$ cat src/rtl/line_buffer_ctrl.sv
// line_buffer_ctrl: sequences writes into four line buffers and reads three of
// them at a time to feed a 3x3 convolution kernel.
// Optional status outputs (lineCount, dropErr) exist only when the macro
// LBC_STATUS_EN is defined.
//
// state   | meaning
// IDLE    | waiting for three full lines and downstream space; no reads
// RD_BUSY | streaming one line out of the three active buffers
module line_buffer_ctrl #(
  parameter int IMG_WIDTH = 512,
  parameter int NUM_LB    = 4
) (
  input  logic              clk,
  input  logic              rst,
  input  logic              inPixelValid,
  input  logic              outSpaceAvail,
  output logic              inPixelReady,
  output logic [NUM_LB-1:0] lbWrEn,
  output logic [NUM_LB-1:0] lbRdEn,
  output logic [1:0]        rdSel,
  output logic              pixelDataValid,
`ifdef LBC_STATUS_EN
  output logic [2:0]        lineCount,
  output logic [0:0]        dropErr,
`endif
  output logic              interrupt
);

  localparam int PIX_W = (IMG_WIDTH > 1) ? $clog2(IMG_WIDTH) : 1;
  localparam int TOT_W = $clog2(NUM_LB * IMG_WIDTH + 1);
  localparam logic [PIX_W-1:0] PIX_LAST  = PIX_W'(IMG_WIDTH - 1);
  localparam logic [TOT_W-1:0] TOT_FULL  = TOT_W'(NUM_LB * IMG_WIDTH);
  localparam logic [TOT_W-1:0] TOT_READY = TOT_W'(3 * IMG_WIDTH);

  typedef enum logic {IDLE, RD_BUSY} state_t;

  state_t           state;
  logic [PIX_W-1:0] wrPixCnt;
  logic [PIX_W-1:0] rdPixCnt;
  logic [1:0]       wrLineSel;
  logic [1:0]       rdLineSel;
  logic [1:0]       rdSkip;
  logic [TOT_W-1:0] totalPixCnt;
  logic             wrAccept;
  logic             rdActive;

  // A read in the same cycle frees a slot, so a full buffer set can still
  // take a pixel while it is being drained.
  assign rdActive       = (state == RD_BUSY) && outSpaceAvail;
  assign inPixelReady   = (totalPixCnt < TOT_FULL) || rdActive;
  assign wrAccept       = inPixelValid && inPixelReady;
  assign pixelDataValid = rdActive;
  assign rdSel          = rdLineSel;

  // The three active rows are every buffer except the one three ahead of the
  // oldest row (that one is being refilled).
  assign rdSkip = rdLineSel + 2'd3;

  // Output enables; write enable is masked while reset is asserted.
  always_comb begin
    lbWrEn = '0;
    lbRdEn = '0;
    if (wrAccept && rst) lbWrEn = NUM_LB'(1) << wrLineSel;
    if (rdActive)        lbRdEn = ~(NUM_LB'(1) << rdSkip);
  end

  // Write-side pixel and line position.
  always_ff @(posedge clk or negedge rst) begin
    if (!rst) begin
      wrPixCnt  <= '0;
      wrLineSel <= 2'd0;
    end else if (wrAccept) begin
      if (wrPixCnt == PIX_LAST) begin
        wrPixCnt  <= '0;
        wrLineSel <= wrLineSel + 2'd1;
      end else begin
        wrPixCnt <= wrPixCnt + PIX_W'(1);
      end
    end
  end

  // Occupancy across all buffers: written but not yet consumed pixels.
  always_ff @(posedge clk or negedge rst) begin
    if (!rst) begin
      totalPixCnt <= '0;
    end else begin
      case ({wrAccept, rdActive})
        2'b10:   totalPixCnt <= totalPixCnt + TOT_W'(1);
        2'b01:   totalPixCnt <= totalPixCnt - TOT_W'(1);
        default: totalPixCnt <= totalPixCnt;
      endcase
    end
  end

  // Read FSM with read position, line select and end-of-line pulse.
  always_ff @(posedge clk or negedge rst) begin
    if (!rst) begin
      state     <= IDLE;
      rdPixCnt  <= '0;
      rdLineSel <= 2'd0;
      interrupt <= 1'b0;
    end else begin
      interrupt <= 1'b0;
      case (state)
        IDLE: begin
          if ((totalPixCnt >= TOT_READY) && outSpaceAvail) state <= RD_BUSY;
        end
        RD_BUSY: begin
          if (outSpaceAvail) begin
            if (rdPixCnt == PIX_LAST) begin
              rdPixCnt  <= '0;
              rdLineSel <= rdLineSel + 2'd1;
              state     <= IDLE;
              interrupt <= 1'b1;
            end else begin
              rdPixCnt <= rdPixCnt + PIX_W'(1);
            end
          end
        end
        default: state <= IDLE;
      endcase
    end
  end

`ifdef LBC_STATUS_EN
  assign lineCount = 3'(totalPixCnt / TOT_W'(IMG_WIDTH));

  // Sticky flag for any pixel offered while the buffers were full.
  always_ff @(posedge clk or negedge rst) begin
    if (!rst) begin
      dropErr <= 1'b0;
    end else if (inPixelValid && !inPixelReady) begin
      dropErr <= 1'b1;
    end
  end
`endif

endmodule

$ cat config.mk
export PLATFORM = asap7
export DESIGN_NAME = line_buffer_ctrl
export DESIGN_NICKNAME = d
export VERILOG_FILES = /design/src/rtl/line_buffer_ctrl.sv
export SDC_FILE = /design/constraint.sdc
export NUM_CORES = 1
export LEC_CHECK = 0
export BUFFER_PORTS_ARGS = -buffer_cell BUFx2_ASAP7_75t_R
export CORE_MARGIN = 1
export CORE_UTILIZATION = 31
export CORNER = BC
export DETAILED_ROUTE_END_ITERATION = 7
export SYNTH_ARGS = -nofsm -noshare
export SYNTH_HDL_FRONTEND = slang
export SYNTH_SLANG_ARGS = --single-unit
$ cat constraint.sdc
# times in ps, capacitances in fF
create_clock -name clk -period 608 [get_ports clk]
set_clock_uncertainty 20 [all_clocks]
set_input_delay 121.6 -clock clk [delete_from_list [all_inputs] [get_ports clk]]
set_output_delay 121.6 -clock clk [all_outputs]
set_load 2 [all_outputs]
-- After elaboration in Yosys (flattened, before gate mapping)
Cells that the tools add are included.
- logic and storage cells: 45
- register bits: 36
- $add $sub $neg: 7
- order comparisons: 2
- reduce and logical (&&, ||, !) cells: 9
- equal/unequal tests: 4
- bitwise logic cells: 2
- shift-type cells: 2
- multiplexer cells: 12
- operators with widths (kind ; count):
    12-bit case mux with 2 select lines ; 1
    9-bit by 1-bit adder with 9-bit output, second input constant ; 2
    9-bit equality test, second input constant ; 2
    9-bit two-way mux ; 2
    12-bit by 1-bit adder with 12-bit output, second input constant ; 1
    12-bit by 11-bit >= comparator with 1-bit output, second input constant ; 1
    12-bit less-than comparator, second input constant ; 1
    12-bit by 1-bit subtractor with 12-bit output, second input constant ; 1
    4-bit two-way mux ; 2
    1-bit by 2-bit << shifter with 4-bit output, first input constant ; 2
    1-bit two-way mux ; 6
    2-bit by 1-bit adder with 2-bit output, second input constant ; 2
    1-bit logical AND ; 4
    4-bit NOT ; 1
    2-bit AND reduction ; 2
    3-bit AND reduction ; 1
    2-bit adder, second input constant ; 1
    2-bit by 1-bit equality test with 1-bit output, second input constant ; 1
    2-bit equality test, second input constant ; 1
    1-bit case mux with 2 select lines ; 1
    2-bit nonzero test ; 1
    1-bit logical OR ; 1
    1-bit NOT ; 1

-- Logic depth before layout (Yosys ltp)
Gate-level depths: netlist of the first run.
- depth in word-level cells: 5
- depth in mapped cells: 11
- mapped depth without buffers: 10

-- Worst setup path before layout of the first run
No wires, ideal clock.
- path type: input -> register
- start: input outSpaceAvail
- end: register totalPixCnt[8]
- setup slack: 254.2 ps
- stages: 10
- arrival: 319.1 ps
- library setup time: 14.7 ps
- cell sequence: INVx4 -> OR3x1 -> INVx2 -> FAx1 -> BUFx2 -> OA33x2 -> OAI21x1 -> AND4x1 -> OA21x2 -> XNOR2x2
- word-level cells in the longest chain between the ends: 5
- RTL lines (element ; RTL line ; source):
    start: declaration ; 16 ; input logic outSpaceAvail,
    1-bit logical AND * ; 49 ; assign rdActive = (state == RD_BUSY) && outSpaceAvail;
    1-bit logical OR ; 50 ; assign inPixelReady = (totalPixCnt < TOT_FULL) || rdActive;
    1-bit logical AND ; 51 ; assign wrAccept = inPixelValid && inPixelReady;
    2-bit by 1-bit equality test with 1-bit output or 2-bit equality test (tied branches) ; 87 ; case ({wrAccept, rdActive})
    12-bit case mux with 2 select lines or 2-bit nonzero test (tied branches) ; n/a ;
    end signal: assignment ; 88 ; 2'b10: totalPixCnt <= totalPixCnt + TOT_W'(1);
    end signal: assignment ; 89 ; 2'b01: totalPixCnt <= totalPixCnt - TOT_W'(1);
    end signal: assignment ; 90 ; default: totalPixCnt <= totalPixCnt;
    end: declaration ; 43 ; logic [TOT_W-1:0] totalPixCnt;
Mark *: on every way between the ends. The rest lies on a longest branch, timed or not.
A chain may end at the register's enable or synchronous reset.

-- Worst setup path after layout of the first run
Ends and elaborated chain as after synthesis.

==> summary.md, run 1 <==
| Metric | Value |
|---|---|
| Status | completed |
| Layout Cells excl Fill | 333 |
| Hold slack | 28.6 ps |
| Minimum clock period | 406 ps |
| Largest net degree at the start of global routing | 41 |
| Adder-cell share of the synthesized area | 0.00644 |
| FF-to-FF setup slack | 242 ps |
| Crit Path Class | in2reg |
| # DRC | 0 |
| Die Ht | 12.1 um |
| Period utilization | 0.667 |
| Largest family of logic cells by synthesized area | simple AND/OR/NAND/NOR gates |
| CTS buffer count | 5 |
| Critical hold path startpoint | rdPixCnt[8]$_DFFE_PN0P_ |
| End-of-flow core utilization | 0.365 |
| Slew @ Worst Pin | 134 ps |
| Slew Viols, Final | 0 |
| Leak Pwr | 19.1 nW |
| Compound-Gate Fraction of Synth Area | 0.150 |
| #FFs+latches synth | 36 |
| VDD IR-drop max | 2.64 mV |
| Final worst setup slack | 202 ps |
| Max cap viols | 0 |
| First-pass GRT wire length | 894 um |
| Worst slack, placed | 166 ps |
| Setup crit start | outSpaceAvail |
| I/O pin count | 17 |
| CP Launch Type | primary input |
| Core area | 100 um^2 |
| Endpoint type of the worst setup path | register |
| XOR/XNOR Fraction of Synth Area | 0.127 |
| Worst hold-check path type | reg2reg |
| Global route overflow | 0 |
| Die footprint | 147 um^2 |
| Worst r2r src | state$_DFF_PN0_ |
| Critical path peak fanout | 14 |
| Max-Slew Margin vs Limit | 0.582 |
| Synth-to-layout area growth | 15.5% |
| Tot Pwr | 0.437 mW |
| Post-Route WL | 526 um |
| Port Buf Inserts | 16 |
| Slowest stage cell, crit path | OR3x1 |
| WL M2 | 230 um |
| Clk slew on worst S/H paths | 28 ps |
| M4 Wirelength | 31 um |
| Fin Setup TNS | 0 ps |
| GP Congestion | 0.527 |
| CP max stage delay | 54 ps |
| WL M3 | 255 um |
| Area post-placement | 35.7 um^2 |
| # nets final | 263 |
| Cts repair resizes | 0 |
| Crit path max-delay family | simple AND/OR/NAND/NOR gates |
| Share of layout cells above drive strength 1 | 0.336 |
| Hold buffers post-CTS | 0 |
| Final Hold Fails | 0 |
| Synthesized cell area | 31.7 um^2 |
| Vias after detailed routing | 2,053 |
| Post-CTS Setup Repair Bufs | 0 |
| # diodes | 0 |
| Clock Tree Buf Depth | 2 |
| Routed WL per cell | 1.58 um |
| Chip width | 12.1 um |
| Post-Layout Inst Area | 36.6 um^2 |
| Worst-skew pair later-pin latency | 39 ps |
| Ys async rst share | 1.00 |
| Initial DRC count | 60 |
| Primary FF master, synth | DFFASRHQNx1 |
| Mean Syn Cell Area | 0.150 um^2 |
| TritonCTS clock tree | built |
| Pwr dens | 11,900 mW/mm^2 |
| # placed instances | 325 |
| Row count | 37 |
| Yosys warns | 1 |
| Post-synthesis sequential area ratio | 0.431 |
| Worst Path Arrival | 412 ps |
| WP data required | 614 ps |
| FMAX | 2460 MHz |
| Vias in the first global route | 1,892 |
| Initial Utilization | 0.316 |
| Buf/Inv on CP | 3 |
| Sink Count | 36 |
| Detailed placement HPWL | 394 um |
| Unrepaired setup endpoints after global routing | no |
| Post-synthesis simple-gate area fraction | 0.232 |
| # fillers | 496 |
| Remaining antenna violation count | 0 |
| Pre-antenna DRT Iters | 3 |
| GR Util All Layers | 0.0452 |
| CP cell instances | BUFx2, INVx4, OR3x1, INVx2, FAx1, OA33x2, OAI21x1, AND4x1, OA21x2, XNOR2x2 |
| CTS H-tree depth | 2 |
| Mapped Cells | 211 |
| Final setup viols | 0 |
| Root Buffer Master | BUFx2 |
| Netlist cell types | 35 |
| Post-DR vias/cell | 6.17 |
synth_stat cells (2+ instances only):
cell / number / area share
OR4x1: 6 / 0.019
XOR2x2: 13 / 0.066
OA21x2: 12 / 0.039
INVx1: 16 / 0.022
OA211x2: 2 / 0.0074
AND5x1: 2 / 0.0074
NAND2x1: 8 / 0.022
AND4x1: 9 / 0.029
OR5x1: 4 / 0.015
AND3x1: 7 / 0.019
DFFASRHQNx1: 36 / 0.43
AND2x2: 11 / 0.030
OR2x2: 4 / 0.011
OR3x4: 3 / 0.012
AOI21x1: 2 / 0.0074
OA33x2: 2 / 0.0092
AO21x1: 8 / 0.022
XNOR2x2: 11 / 0.056
BUFx2: 10 / 0.023
OAI21x1: 9 / 0.033
NOR2x1: 9 / 0.025
OR3x1: 9 / 0.025
AO32x1: 6 / 0.022
final cells by class:
| type | count | area (um^2) | area share |
|---|---|---|---|
| tie | 36 | 1.57 | 0.0430 |
| inverter | 18 | 0.846 | 0.0231 |
| timing repair buffer | 16 | 1.17 | 0.0319 |
| clock buffer | 7 | 0.773 | 0.0211 |
| tap | 74 | 2.16 | 0.0590 |
| sequential | 36 | 13.6 | 0.373 |
| multi-input combinational | 145 | 16.3 | 0.446 |
| clock inverter | 1 | 0.102 | 0.00279 |
flip-flops by register name, indices dropped and copies added, names as in the netlist:
signal,count
wrPixCnt,9
interrupt,1
state,1
totalPixCnt,12
rdPixCnt,9
rdSel,2
wrLineSel,2
cells in the final DEF, fill, tap and decap left out, types with 2 or more instances in the layout:
cell         count
AND4x1           9
OR4x1            6
OR3x1            9
OAI21x1          9
TIEHIx1         36
AOI21x1          2
OR2x2            4
BUFx2           21
NAND2x1          8
OR5x1            4
AO21x1           8
NOR2x1           9
XNOR2x2         11
OA211x2          2
OA21x2          12
AND2x2          11
AO32x1           6
DFFASRHQNx1     36
XOR2x2          13
INVx1           16
AND3x1           7
OR3x4            3
OA33x2           2
AND5x1           2
routing by layer:
layer	global-route usage	vias up	part of all wire
M7	0	-	0
M6	0	0	0
M5	0.00811	0	0.017
M4	0.0138	13	0.059
M3	0.0858	67	0.48
M2	0.114	1179	0.44
M1	-	794	-
kinds of logic after synthesis:
family,after synthesis
compound gates,43
flops,36
xor+xnor,25
simple gates,76
fa+ha+maj,1
buf+inv,29
other cells,1
worst paths after layout:
kind                                         endpoint  cells past startpoint
max in group asynchronous  totalPixCnt[0]$_DFFE_PN0P_                      1
max                        totalPixCnt[8]$_DFFE_PN0P_                     10
min reg2reg                       interrupt$_DFF_PN0_                      1
min in group asynchronous     wrPixCnt[7]$_DFFE_PN0P_                      1
max reg2reg                totalPixCnt[8]$_DFFE_PN0P_                      8
min                               interrupt$_DFF_PN0_                      1
power by group:
group / internal [mW] / leakage [nW] / total [mW] / switching, mW
sequential: 0.146 / 4.35 / 0.205 / 0.0593
combinational: 0.100 / 14.1 / 0.168 / 0.0677
clock: 0.0311 / 0.680 / 0.0640 / 0.0329
Note: power is estimated with default switching activity, not from simulation.
==> run 2, diff against run 1 <==
Settings changed: ABC_AREA set to 1.
Clock period 608 ps to 380 ps, I/O delays scaled along.
==> run 2 against run 1 <==
Power increased by 78%. Clock power increased by 63%. Synthesized cell count increased by 28%. Clock-buffer cell count unchanged. First-iteration DRC count decreased by 47%. Sequential share of layout area decreased by 5.2 points. Cell count increased by 21%. Cell area increased by 16%. Flip-flop and latch count unchanged. Sequential power increased by 27%. Setup slack got worse by 130 ps. Critical path depth decreased by 4. Highest routed layer unchanged.
==> summary.md, run 2 <==
| Metric | Value |
|---|---|
| CP max stage delay | 55 ps (about the same) |
| Sink Count | 36 (unchanged) |
| Clk slew on worst S/H paths | 17 ps (-11 ps) |
| Core area | 118 um^2 (+17%) |
| Most used cell, CP | AND3x1 |
| # fillers | 563 (+14%) |
| Worst slack, placed | 52.9 ps (-113 ps) |
| Slew Viols, Final | 0 (unchanged) |
| Leak Pwr | 22.9 nW (+20%) |
| Final worst setup slack | 70.5 ps (-132 ps) |
| Netlist cell types | 30 (-14%) |
| Max cap viols | 0 (unchanged) |
| End-of-flow core utilization | 0.361 (-0.00371) |
| First-pass GRT wire length | 973 um (+8.8%) |
| Die Ht | 13.0 um (+7.1%) |
| Initial Utilization | 0.317 (+0.00109) |
| Post-synth top area cell | DFFASRHQNx1 |
| Register Area | 13.6 um^2 (unchanged) |
| Minimum clock period | 310 ps |
| Fin Setup TNS | 0 ps (unchanged) |
| Post-Layout Inst Area | 42.5 um^2 (+16%) |
| Clock Tree Buf Depth | 2 (unchanged) |
| Share of layout cells above drive strength 1 | 0.296 (-0.0396) |
| Vias after detailed routing | 2,237 (+9.0%) |
| Commonest non-fill, non-tap cell in the layout | INVx1 |
| Post-synthesis sequential area ratio | 0.366 (-0.0651) |
| # DRC | 0 (unchanged) |
| Pwr dens | 18,300 mW/mm^2 (+53%) |
| Detailed placement HPWL | 450 um (+14%) |
| Worst-skew pair later-pin latency | 42 ps (+2 ps) |
| Hold buffers post-CTS | 0 (unchanged) |
| Period utilization | 0.815 |
| CP Launch Type | register |
| Final Hold Fails | 0 (unchanged) |
| Area post-placement | 41.6 um^2 (+17%) |
| Slowest stage cell, crit path | DFFASRHQNx1 |
| Synth-to-layout area growth | 13.9% |
| Primary FF master, synth | DFFASRHQNx1 |
| # nets final | 328 (+25%) |
| Final setup viols | 0 (unchanged) |
| Port Buf Inserts | 16 (unchanged) |
| Max reg flops | 12 (unchanged) |
| WP data required | 284 ps (-330 ps) |
| Unrepaired setup endpoints after global routing | no |
| Post-CTS Setup Repair Bufs | 0 (unchanged) |
| TritonCTS clock tree | built |
| Global route overflow | 0 (unchanged) |
| Largest net degree at the start of global routing | 37 (-9.8%) |
| Share of the synthesized area in the top cell type | 0.366 (-0.0651) |
| Die footprint | 168 um^2 (+15%) |
| Yosys warns | 1 (unchanged) |
| Ys async rst share | 1.00 (unchanged) |
| Critical path peak fanout | 8 (-6) |
| Crit Path Class | reg2out |
| Hold slack | 28.3 ps (-0.357 ps) |
| Chip width | 13.0 um (+7.1%) |
| Biggest regs | totalPixCnt (12), rdPixCnt (9), wrPixCnt (9) |
| Most numerous cell in the Yosys netlist | INVx1 |
| Routed WL per cell | 1.44 um (-8.6%) |
| Mean Syn Cell Area | 0.138 um^2 (-7.9%) |
| I/O pin count | 17 (unchanged) |
| Post-Route WL | 583 um (+11%) |
| VDD IR-drop max | 4.10 mV (+55%) |
| GP Congestion | 0.545 (+3.4%) |
| Post-DR vias/cell | 5.54 (-10%) |
| Commonest cells after routing, fill and taps aside | INVx1 (44), DFFASRHQNx1 (36), TIEHIx1 (36) |
| Status | completed |
| Root Buffer Master | BUFx4 |
| Max-Slew Margin vs Limit | 0.722 (+0.140) |
| CP cell instances | INVx3, NAND2x2, NAND2x1, AND3x1, AND3x1, BUFx2 |
| CTS H-tree depth | 2 (unchanged) |
| Worst hold-check path type | reg2reg |
| Cts repair resizes | 0 (unchanged) |
| Remaining antenna violation count | 0 (unchanged) |
| Endpoint type of the worst setup path | output pin |
| Mapped Cells | 270 (+28%) |
| #FFs+latches synth | 36 (unchanged) |
| Multi-input logic area | 20.4 um^2 (+25%) |
| Initial DRC count | 32 (-47%) |
| Largest register by flop count | totalPixCnt |
| Worst Path Arrival | 214 ps (-198 ps) |
| Synthesized cell area | 37.3 um^2 (+18%) |
| GR Util All Layers | 0.0445 (-0.000676) |
| Pre-antenna DRT Iters | 3 (unchanged) |
| CTS buffer count | 5 (unchanged) |
| Row count | 40 (+8.1%) |
| FMAX | 3230 MHz |
| Vias in the first global route | 2,144 (+13%) |
| Slew @ Worst Pin | 89.1 ps (-44.8 ps) |
| Top cells by area, synth | DFFASRHQNx1 (37%), XOR2x2 (15%), INVx1 (5.2%) |
| # diodes | 0 (unchanged) |
| Top post-synthesis cells by count | INVx1 (44), DFFASRHQNx1 (36), XOR2x2 (34), NAND2x1 (20), NOR2x1 (19) |
-- run 2: layout make-up --
| cell class | instances | share of cell area |
|---|---|---|
| well taps | 80 | 0.0549 |
| clock buffers | 7 | 0.0192 |
| tie cells | 36 | 0.0370 |
| clock inverters | 1 | 0.00171 |
| multi-input cells | 175 | 0.480 |
| flip-flops and latches | 36 | 0.321 |
| inverters | 52 | 0.0566 |
| repair buffers | 17 | 0.0295 |
-- run 2: worst paths after layout --
path / start / endpoint / depth (start not counted) / slack (ps)
max reg2reg: state$_DFF_PN0_ / totalPixCnt[6]$_DFFE_PN0P_ / 11 / 83
max: state$_DFF_PN0_ / lbWrEn[1] / 6 / 70
min reg2reg: wrLineSel[1]$_DFFE_PN0P_ / wrLineSel[1]$_DFFE_PN0P_ / 1 / 28
min in group asynchronous: rst / totalPixCnt[4]$_DFFE_PN0P_ / 2 / 39
max in group asynchronous: rst / rdPixCnt[0]$_DFFE_PN0P_ / 2 / 279
min: wrLineSel[1]$_DFFE_PN0P_ / wrLineSel[1]$_DFFE_PN0P_ / 1 / 28
-- run 2: metal layers --
layer	share of wire	up-vias	global-route usage	routed length [um]
M7	0	-	0	0
M6	0	0	0	0
M5	0.017	0	0.0124	10
M4	0.069	10	0.0129	40
M3	0.48	65	0.0873	278
M2	0.44	1260	0.106	254
M1	-	902	-	-
-- run 2: stage by stage --
stage / power [mW] / instances
5_1_grt: 0.810 / 404
6_report: 0.779 / 404
2_1_floorplan: 0.648 / 305
3_3_place_gp: 0.678 / 396
4_1_cts: 0.785 / 404
3_5_place_dp: 0.681 / 396
-- run 2: report_power, final --
part           leakage, nW  internal [mW]  switching (mW)
clock network        0.701         0.0539          0.0497
registers             4.17          0.213          0.0483
logic                 18.0          0.202           0.213
-- run 2: cells by family (layout without fill, tap and decap cells) --
family	count (synthesis)	after routing	synth area share
other cells	1	36	0.00117
compound gates	53	53	0.150
flops	36	36	0.366
fa+ha+maj	1	1	0.00547
buf+inv	58	77	0.0859
simple gates	85	85	0.237
xor+xnor	36	36	0.155
-- run 2: critical path, delay by kind of cell, from the launching register on --
kind	cells	cell delay (ps)
AND/OR/NAND/NOR	4	86
flip-flops	1	55
buffers and inverters	2	27
